--- config.mk ---
export PLATFORM = ihp-sg13g2
export DESIGN_NAME = disp_scanner
export DESIGN_NICKNAME = d
export VERILOG_FILES = /design/src/rtl/disp_pkg.sv /design/src/rtl/seg_encode.sv /design/src/rtl/disp_scanner.sv
export SDC_FILE = /design/constraint.sdc
export NUM_CORES = 1
export LEC_CHECK = 0
export BUFFER_PORTS_ARGS = -buffer_cell sg13g2_buf_4
export CAP_MARGIN = 0
export CORE_ASPECT_RATIO = 1.4
export CORE_MARGIN = 25
export CORE_UTILIZATION = 55
export CTS_BUF_LIST = sg13g2_buf_2
export CTS_CLUSTER_DIAMETER = 100
export DETAILED_ROUTE_END_ITERATION = 16
export PLACE_DENSITY = 0.77
export SLEW_MARGIN = 20
export SYNTH_ARGS = -nofsm -noshare
export SYNTH_HDL_FRONTEND = slang
export SYNTH_SLANG_ARGS = --single-unit
--- constraint.sdc ---
create_clock -name clk -period 2.2 [get_ports clk]
set_clock_uncertainty 0.05 [all_clocks]
set_input_delay 0.44 -clock clk [delete_from_list [all_inputs] [get_ports clk]]
set_output_delay 0.44 -clock clk [all_outputs]
set_load 0.05 [all_outputs]
--- src/rtl/disp_pkg.sv ---
// Shared types and constants for the four-digit seven-segment scanner.
// Glyphs are active-low a..g with a in bit 6 and g in bit 0.
package disp_pkg;

  localparam logic [3:0] CODE_MINUS = 4'd10;
  localparam logic [3:0] CODE_R     = 4'd11;
  localparam logic [3:0] CODE_C     = 4'd12;
  localparam logic [3:0] CODE_A     = 4'd13;
  localparam logic [3:0] CODE_E     = 4'd14;
  localparam logic [3:0] CODE_BLANK = 4'd15;

  // Index 15 first: blank, E, A, C, r, minus, 9 .. 0
  localparam logic [15:0][6:0] GLYPH = {
    7'b1111111, 7'b0110000, 7'b0001000, 7'b0110001,
    7'b1111010, 7'b1111110, 7'b0000100, 7'b0000000,
    7'b0001111, 7'b0100000, 7'b0100100, 7'b1001100,
    7'b0000110, 7'b0010010, 7'b1001111, 7'b0000001
  };

  typedef enum logic {
    BLANK = 1'b0,
    SHOW  = 1'b1
  } state_t;

  typedef struct packed {
    logic [15:0] digits;
    logic [3:0]  dp;
    logic        lz;
  } disp_val_t;

  localparam disp_val_t SHADOW_RST = '{digits: 16'hFFFF, dp: 4'h0, lz: 1'b0};

  function automatic logic [6:0] glyph(input logic [3:0] code);
    return GLYPH[code];
  endfunction

endpackage

--- src/rtl/seg_encode.sv ---
// Purpose: 4-bit display code to active-low a..g pattern (dp handled by caller).
// Latency: combinational.
// Backpressure: none.
module seg_encode
  import disp_pkg::*;
(
  input  logic [3:0] code,
  output logic [6:0] seg_n
);

  always_comb begin
    seg_n = glyph(code);
  end

endmodule

--- src/rtl/disp_scanner.sv ---
// Purpose: time-multiplexed 4-digit seven-segment driver with frame-synchronous value update.
// Latency: a load becomes visible at the next frame boundary; ack follows one cycle later.
// Backpressure: none; loads arriving before the boundary merge, newest wins, one ack.
module disp_scanner
  import disp_pkg::*;
#(
  parameter int REFRESH_DIV  = 100000,
  parameter int BLANK_CYCLES = 1000
) (
  input  logic        clk,
  input  logic        rst_n,
  input  logic        load,
  input  logic [15:0] digits,
  input  logic [3:0]  dp_mask,
  input  logic        lz_en,
  output logic        ack,
  output logic [7:0]  seg,
  output logic [3:0]  an
);

  localparam int CW = (REFRESH_DIV > 1) ? $clog2(REFRESH_DIV) : 1;
  localparam logic [CW-1:0] BLANK_LAST = CW'(BLANK_CYCLES - 1);
  localparam logic [CW-1:0] SHOW_LAST  = CW'(REFRESH_DIV - BLANK_CYCLES - 1);

  state_t        state, state_nxt;
  logic [CW-1:0] cnt, cnt_nxt;
  logic [1:0]    cur, cur_nxt;
  logic          frame_end;

  disp_val_t     shadow, pend_buf, load_val;
  logic          pend;

  logic [3:1]    zero;
  logic [3:0]    lz_blank;
  logic [3:0]    cur_code;
  logic [6:0]    glyph_n;

  assign load_val = '{digits: digits, dp: dp_mask, lz: lz_en};

  always_ff @(posedge clk or negedge rst_n) begin
    if (!rst_n) begin
      state <= BLANK;
      cnt   <= '0;
      cur   <= 2'd0;
    end else begin
      state <= state_nxt;
      cnt   <= cnt_nxt;
      cur   <= cur_nxt;
    end
  end

  // The slot counter restarts on every state change, so it times both phases.
  always_comb begin
    state_nxt = state;
    cnt_nxt   = cnt + CW'(1);
    cur_nxt   = cur;
    frame_end = 1'b0;
    case (state)
      BLANK: begin
        if (cnt == BLANK_LAST) begin
          state_nxt = SHOW;
          cnt_nxt   = '0;
        end
      end
      SHOW: begin
        if (cnt == SHOW_LAST) begin
          state_nxt = BLANK;
          cnt_nxt   = '0;
          cur_nxt   = cur + 2'd1;
          frame_end = (cur == 2'd3);
        end
      end
      default: begin
        state_nxt = BLANK;
        cnt_nxt   = '0;
      end
    endcase
  end

  // A load on the boundary cycle bypasses the pending buffer entirely.
  always_ff @(posedge clk or negedge rst_n) begin
    if (!rst_n) begin
      shadow   <= SHADOW_RST;
      pend_buf <= '0;
      pend     <= 1'b0;
      ack      <= 1'b0;
    end else begin
      ack <= frame_end && (load || pend);
      if (frame_end) begin
        if (load) begin
          shadow <= load_val;
        end else if (pend) begin
          shadow <= pend_buf;
        end
        pend <= 1'b0;
      end else if (load) begin
        pend_buf <= load_val;
        pend     <= 1'b1;
      end
    end
  end

  always_comb begin
    for (int i = 1; i < 4; i++) begin
      zero[i] = (shadow.digits[4*i +: 4] == 4'h0);
    end
    lz_blank[3] = shadow.lz & zero[3];
    lz_blank[2] = lz_blank[3] & zero[2];
    lz_blank[1] = lz_blank[2] & zero[1];
    lz_blank[0] = 1'b0;
    cur_code    = lz_blank[cur] ? CODE_BLANK : shadow.digits[{cur, 2'b00} +: 4];
  end

  seg_encode u_seg_encode (
    .code  (cur_code),
    .seg_n (glyph_n)
  );

  // Outputs follow the next state; cur only advances when leaving SHOW, so it
  // already names the digit about to be shown. Shadow never changes during SHOW.
  always_ff @(posedge clk or negedge rst_n) begin
    if (!rst_n) begin
      an  <= 4'hF;
      seg <= 8'hFF;
    end else if (state_nxt == SHOW) begin
      an  <= ~(4'b0001 << cur);
      seg <= {glyph_n, ~shadow.dp[cur]};
    end else begin
      an  <= 4'hF;
      seg <= 8'hFF;
    end
  end

endmodule

# After elaboration in Yosys (flattened, before gate mapping)
# Memories as Yosys holds them, arrays and structs flattened.
# Index checks and enable logic that the tools add are counted.
totals:
  latch_bits: 0
  reg_bits: 76
  wordCells: 60
  ramBits: 0
  mem_count: 1
  mem_bits_ro: 112
classes:
  muxes: 20
  bitwise_logic: 7
  magnitude_cmp: 2
  n_shift: 2
  n_eq_ne: 3
  n_addsub: 2
  mul: 0
  n_reduce_logical: 10
  div_mod_pow: 0
mem_list:
  columns: ["name", "depth", "width", "rd", "rd_ports_with_merged_regs", "write_ports", "line", "text"]
  rows:
  - ["(no name shown)", 16, 7, 1, 0, 0, "disp_pkg.sv:34", "return GLYPH[code];"]
ops:
  columns: ["cell", "count"]
  rows:
  - ["two-way mux 21 bit", 2]
  - ["two-way mux 17 bit", 2]
  - ["one-hot mux 17 bit (2 select lines)", 1]
  - ["adder 17 x 1 -> 17 bit, second input constant", 1]
  - ["equality test 17 x 10 -> 1 bit, second input constant", 1]
  - ["equality test 17 bit, second input constant", 1]
  - ["indexed part select 16 x 5 -> 4 bit", 1]
  - ["logical NOT 4 bit", 3]
  - ["two-way mux 1 bit", 8]
  - ["two-way mux 4 bit", 2]
  - ["two-way mux 8 bit", 1]
  - ["two-way mux 7 bit", 1]
  - ["AND reduction 2 bit", 3]
  - ["less-than comparator 4 x 5 -> 1 bit, second input constant", 1]
  - ["binary-select mux 1 bit (select 2 bit)", 2]
  - ["inverter 4 bit", 1]
  - ["nonzero test 2 bit", 2]
  - ["left shift 1 x 2 -> 4 bit, first input constant", 1]
  - ["AND 1 bit", 3]
  - ["less-than comparator 2 x 3 -> 1 bit, second input constant", 1]
  - ["inverter 1 bit", 3]
  - ["adder 2 x 1 -> 2 bit, second input constant", 1]
  - ["equality test 2 bit, second input constant", 1]
  - ["one-hot mux 1 bit (2 select lines)", 1]
  - ["2 further kinds", 2]

# Longest topological paths before layout
depth:
  ltp_word: 10
  depth_mapped: 9

# By module
# A second synthesis with hierarchy kept.
unflattened:
  cells_unflattened: 391
  area_unflattened_um2: 7030.1
modules_own_cells:
  columns: ["module", "n_inst", "area_each_um2", "cells_per_inst"]
  rows:
  - ["disp_scanner", 1, 6641.9, 355]
  - ["seg_encode", 1, 388.2, 36]

# Worst setup path before layout
# Ideal clock, no wire load.
synth_path:
  path_kind: "register to register"
  startpoint: "reg cnt[11]"
  endpoint: "reg shadow[11] in the netlist's numbering"
  arrival_ns: 1.122
  path_stages_with_launch: 9
  synth_period_minus_slack_ns: 1.300
  required_ns: 2.022
  setup_slack_ns: 0.900
  path_cell_list: "dfrbpq_1 or4_1 nor4_2 and3_1 buf_8 o21ai_1 buf_4 buf_8 a22oi_1"
synth_via:
  elab_chain_len: 4
synth_lines:
  columns: ["item", "line", "text"]
  rows:
  - ["from (decl)", "disp_scanner.sv:26", "logic [CW-1:0] cnt, cnt_nxt;"]
  - ["from (signal assigned)", "disp_scanner.sv:47", "cnt <= cnt_nxt;"]
  - ["equality test 17 bit", "disp_scanner.sv:66", "if (cnt == SHOW_LAST) begin"]
  - ["two-way mux 1 bit", "disp_scanner.sv:66", null]
  - ["two-way mux 1 bit", "disp_scanner.sv:58", "case (state)"]
  - ["AND reduction 2 bit (no line)", null, null]
  - ["to (signal assigned)", "disp_scanner.sv:91", "shadow <= load_val;"]
  - ["to (signal assigned)", "disp_scanner.sv:93", "shadow <= pend_buf;"]
  - ["to (decl)", "disp_scanner.sv:30", "disp_val_t shadow, pend_buf, load_val;"]
# Every way passes these cells.
# A chain may end at the register's enable or synchronous reset.

# Worst setup path in the final report
layout_path:
  startpoint: "reg cnt[0]"
  endpoint: "reg pend_buf[11] in the netlist's numbering"
layout_via:
  elab_chain_len: 5
layout_lines:
  columns: ["item", "line", "text"]
  rows:
  - ["equality test 17 bit", "disp_scanner.sv:66", null]
  - ["two-way mux 1 bit", "disp_scanner.sv:66", null]
  - ["two-way mux 1 bit", "disp_scanner.sv:58", null]
  - ["inverter 1 bit (no line)", null, null]
  - ["AND reduction 2 bit (no line)", null, null]
  - ["to (signal assigned)", "disp_scanner.sv:97", "pend_buf <= load_val;"]
  - ["to (decl)", "disp_scanner.sv:30", null]
# Every way passes these cells.

==> impl_metrics.json <==
{
  "die_w_um": 143.2,
  "drv_fanout": 1,
  "arrival_ps": 1850,
  "antenna_found_initial": 0,
  "tritoncts": "done",
  "grt_pass1_wl_um": 16860,
  "die_area_um2": 25830,
  "postCtsSetupBuffers": 0,
  "ant_nets": 0,
  "combPwrFrac": 0.047,
  "tightest_slew_ps": 307.9,
  "hp-class": "flip-flop to flip-flop",
  "min_period_ps": 1698,
  "drive_gt1_frac": 0.1298,
  "io_pins": 37,
  "worstPathCellList": "nand3_1 > buf_1 > nor4_2 > and3_1 > nand2b_2 > buf_1 > mux2_1",
  "placed_cell_area_um2": 7247,
  "ctsResizeCount": 0,
  "ys.flop_type": "dfrbpq_1",
  "h-tree-depth": 4,
  "status": "finished, violations left",
  "report.final.slew_viol_count": 0,
  "leakage_nw": 317.7,
  "period_share": 0.7717,
  "crit_path_start_kind": "flip-flop",
  "n_antenna_cell": 0,
  "synth.most_common_cell": "dfrbpq_1",
  "ys_seq_elements": 76,
  "first_pass_iters": 4,
  "fillers": 613,
  "wl_metal2_um": 5913,
  "vias_per_cell": 6.198,
  "regArea_um2": 3723,
  "syn2layout_area_growth_pct": 11.05,
  "root_buffer": "buf_2",
  "synthesis.nets": 389,
  "crit_type": "flip-flop to flip-flop",
  "crit_top_cell": "buf_1",
  "power_w": 0.002389,
  "hold_viol": 0,
  "use_metal4": 0.002431,
  "wl_um": 10490,
  "synthCells": 365,
  "grt_pass1_vias": 2747,
  "pre_cts_slack_ps": 527.4,
  "critical_path_buf_inv_count": 2,
  "io_buffer_count": 36,
  "syn_area_um2": 6684,
  "slew_headroom": 0.8772,
  "cts_hold_buffers": 0,
  "yosysWarnings": 1,
  "start_util": 0.5614,
  "core_area_um2": 11910,
  "p_int_w": 0.002036,
  "synth_common_cells": "dfrbpq_1 (76), nand2_1 (48), inv_1 (42), nor2_1 (29), o21ai_1 (26)",
  "insertion_delay_ps": 330,
  "synth_area_leader_cell": "dfrbpq_1",
  "metal2_usage": 0.1509,
  "grt_usage": 0.05836,
  "sw_frac_of_total": 0.1479,
  "cp_data_required_time_ps": 2350,
  "metal3_usage": 0.08640,
  "die_h_um": 180.4,
  "drc": 0,
  "yosysTopAreaCellShare": 0.5571,
  "cpPeakStageDelay_ps": 230,
  "netlist_top_cells_area": "dfrbpq_1 (56%), mux2_1 (6.2%), nand2_1 (5.2%)",
  "fin_area_um2": 7423,
  "cp_slowest_cell": "dfrbpq_1",
  "critical_path.max_fanout": 8,
  "holdPathStages": 1,
  "violations": "max-fanout violations",
  "gp_congestion": 0.4749,
  "seq_area_frac_synth": 0.5571,
  "std_cell_rows": 34,
  "power_density_nw_per_um2": 321.9,
  "wire_per_inst_um": 23.89,
  "grt_max_degree": 17,
  "multi_input_area_um2": 2508,
  "cts_max_path_buffers": 2,
  "path_delay_family": "simple AND/OR/NAND/NOR gates",
  "rr_worst_depth": 7,
  "crit_path_end_kind": "flip-flop",
  "numClockSinks": 76,
  "synth_area_per_cell_um2": 18.31,
  "wl_metal3_um": 4164,
  "critical_path_depth": 7,
  "fin_ws_ps": 502.3,
  "busiest_layer": "Metal2",
  "cap_violations": 0,
  "grt_setup_unrepaired": "false",
  "taps": 0,
  "setup-tns-final_ps": 0,
  "setup_violations": 0,
  "numCtsBuffers": 17,
  "route.metal4.wl_um": 409,
  "ir_drop_mv": 2.933,
  "drt-initial-drc-count": 191,
  "max_freq_mhz": 589.0,
  "p_seq_frac": 0.768,
  "vias": 2721,
  "final_nets": 461,
  "path_clk_slew_ps": 60,
  "synth_cell_types": 30,
  "clkPwrFrac": 0.185,
  "hpwl_um": 8285,
  "overflow": 0,
  "switchingPower_w": 0.0003534
}
==> cell usage in the layout (no fill, tap or decap), drive strengths merged <==
| cell type | Yosys | final |
|---|---|---|
| a221oi | 7 | 7 |
| or2 | 6 | 6 |
| nor2 | 29 | 29 |
| nand2 | 48 | 48 |
| o21ai | 26 | 26 |
| nand4 | 6 | 6 |
| nor3 | 11 | 11 |
| xor2 | 8 | 8 |
| nand3 | 7 | 7 |
| buf | 19 | 89 |
| nor2b | 3 | 3 |
| dfrbpq | 76 | 76 |
| or3 | 1 | 1 |
| and3 | 2 | 2 |
| mux2 | 23 | 23 |
| nand2b | 4 | 4 |
| or4 | 2 | 2 |
| xnor2 | 9 | 9 |
| nor4 | 5 | 5 |
| mux4 | 5 | 5 |
| inv | 42 | 46 |
| a21oi | 6 | 6 |
| and2 | 2 | 2 |
| a22oi | 16 | 16 |
| nand3b | 2 | 2 |
==> final timing paths <==
check | start | to | slack [ps]
worst max-delay path | cnt[0]$_DFF_PN0_ | pend_buf[11]$_DFFE_PN0P_ | 500
worst min-delay path | cnt[0]$_DFF_PN0_ | cnt[0]$_DFF_PN0_ | 240
worst max register to register | cnt[0]$_DFF_PN0_ | pend_buf[11]$_DFFE_PN0P_ | 500
worst min register to register | cnt[0]$_DFF_PN0_ | cnt[0]$_DFF_PN0_ | 240
max in group asynchronous | rst_n | seg[5]$_DFF_PN1_ | 1280
min in group asynchronous | rst_n | pend_buf[12]$_DFFE_PN0P_ | 280
==> flip-flops by register name, summed over array words and instances (netlist names) <==
register	flops
seg	8
shadow	21
pend	1
cur	2
pend_buf	21
state	1
cnt	17
an	4
ack	1
==> per-stage QoR <==
| step | cells | hold WS (ps) | utilization |
|---|---|---|---|
| final | 439 | 243.3 | 0.6234 |
| after global routing | 439 | 196.6 | 0.6234 |
| after global placement | 418 | 222.7 | 0.6087 |
| after detailed placement | 418 | 226.2 | 0.6087 |
| after CTS | 439 | 241.2 | 0.6234 |
| after floorplan | 365 | 208.9 | - |
==> cell type report <==
cell class | instances | area share
sequential | 76 | 0.5016
timing repair buffer | 72 | 0.1061
clock inverter | 4 | 0.002933
clock buffer | 17 | 0.02078
multi-input combinational | 228 | 0.3378
inverter | 42 | 0.03080
==> layer usage <==
layer	part of all wire	up-vias
Metal1	-	1442
Metal2	0.56	1216
Metal3	0.40	63
Metal4	0.039	0
Metal5	0	-
==> power by group through the flow <==
stage / combinational (W) / clock (W) / sequential, W
floorplan: 0.0000571 / 0 / 0.00186
global placement: 0.000108 / 0 / 0.00186
detailed placement: 0.000111 / 0 / 0.00187
CTS: 0.000112 / 0.000454 / 0.00184
global route: 0.000122 / 0.000511 / 0.00183
finish: 0.000111 / 0.000442 / 0.00184
==> kinds of logic (layout without fill, tap and decap cells) <==
| kind of cell | after synthesis | count (layout) | share of synthesized area |
|---|---|---|---|
| multiplexers | 28 | 28 | 0.09094 |
| buffers and inverters | 61 | 135 | 0.06787 |
| AO/OA/AOI/OAI | 55 | 55 | 0.08461 |
| flip-flops | 76 | 76 | 0.5571 |
| AND/OR/NAND/NOR | 128 | 128 | 0.1626 |
| XOR/XNOR | 17 | 17 | 0.03692 |
Power figures use the tool's default switching activity.
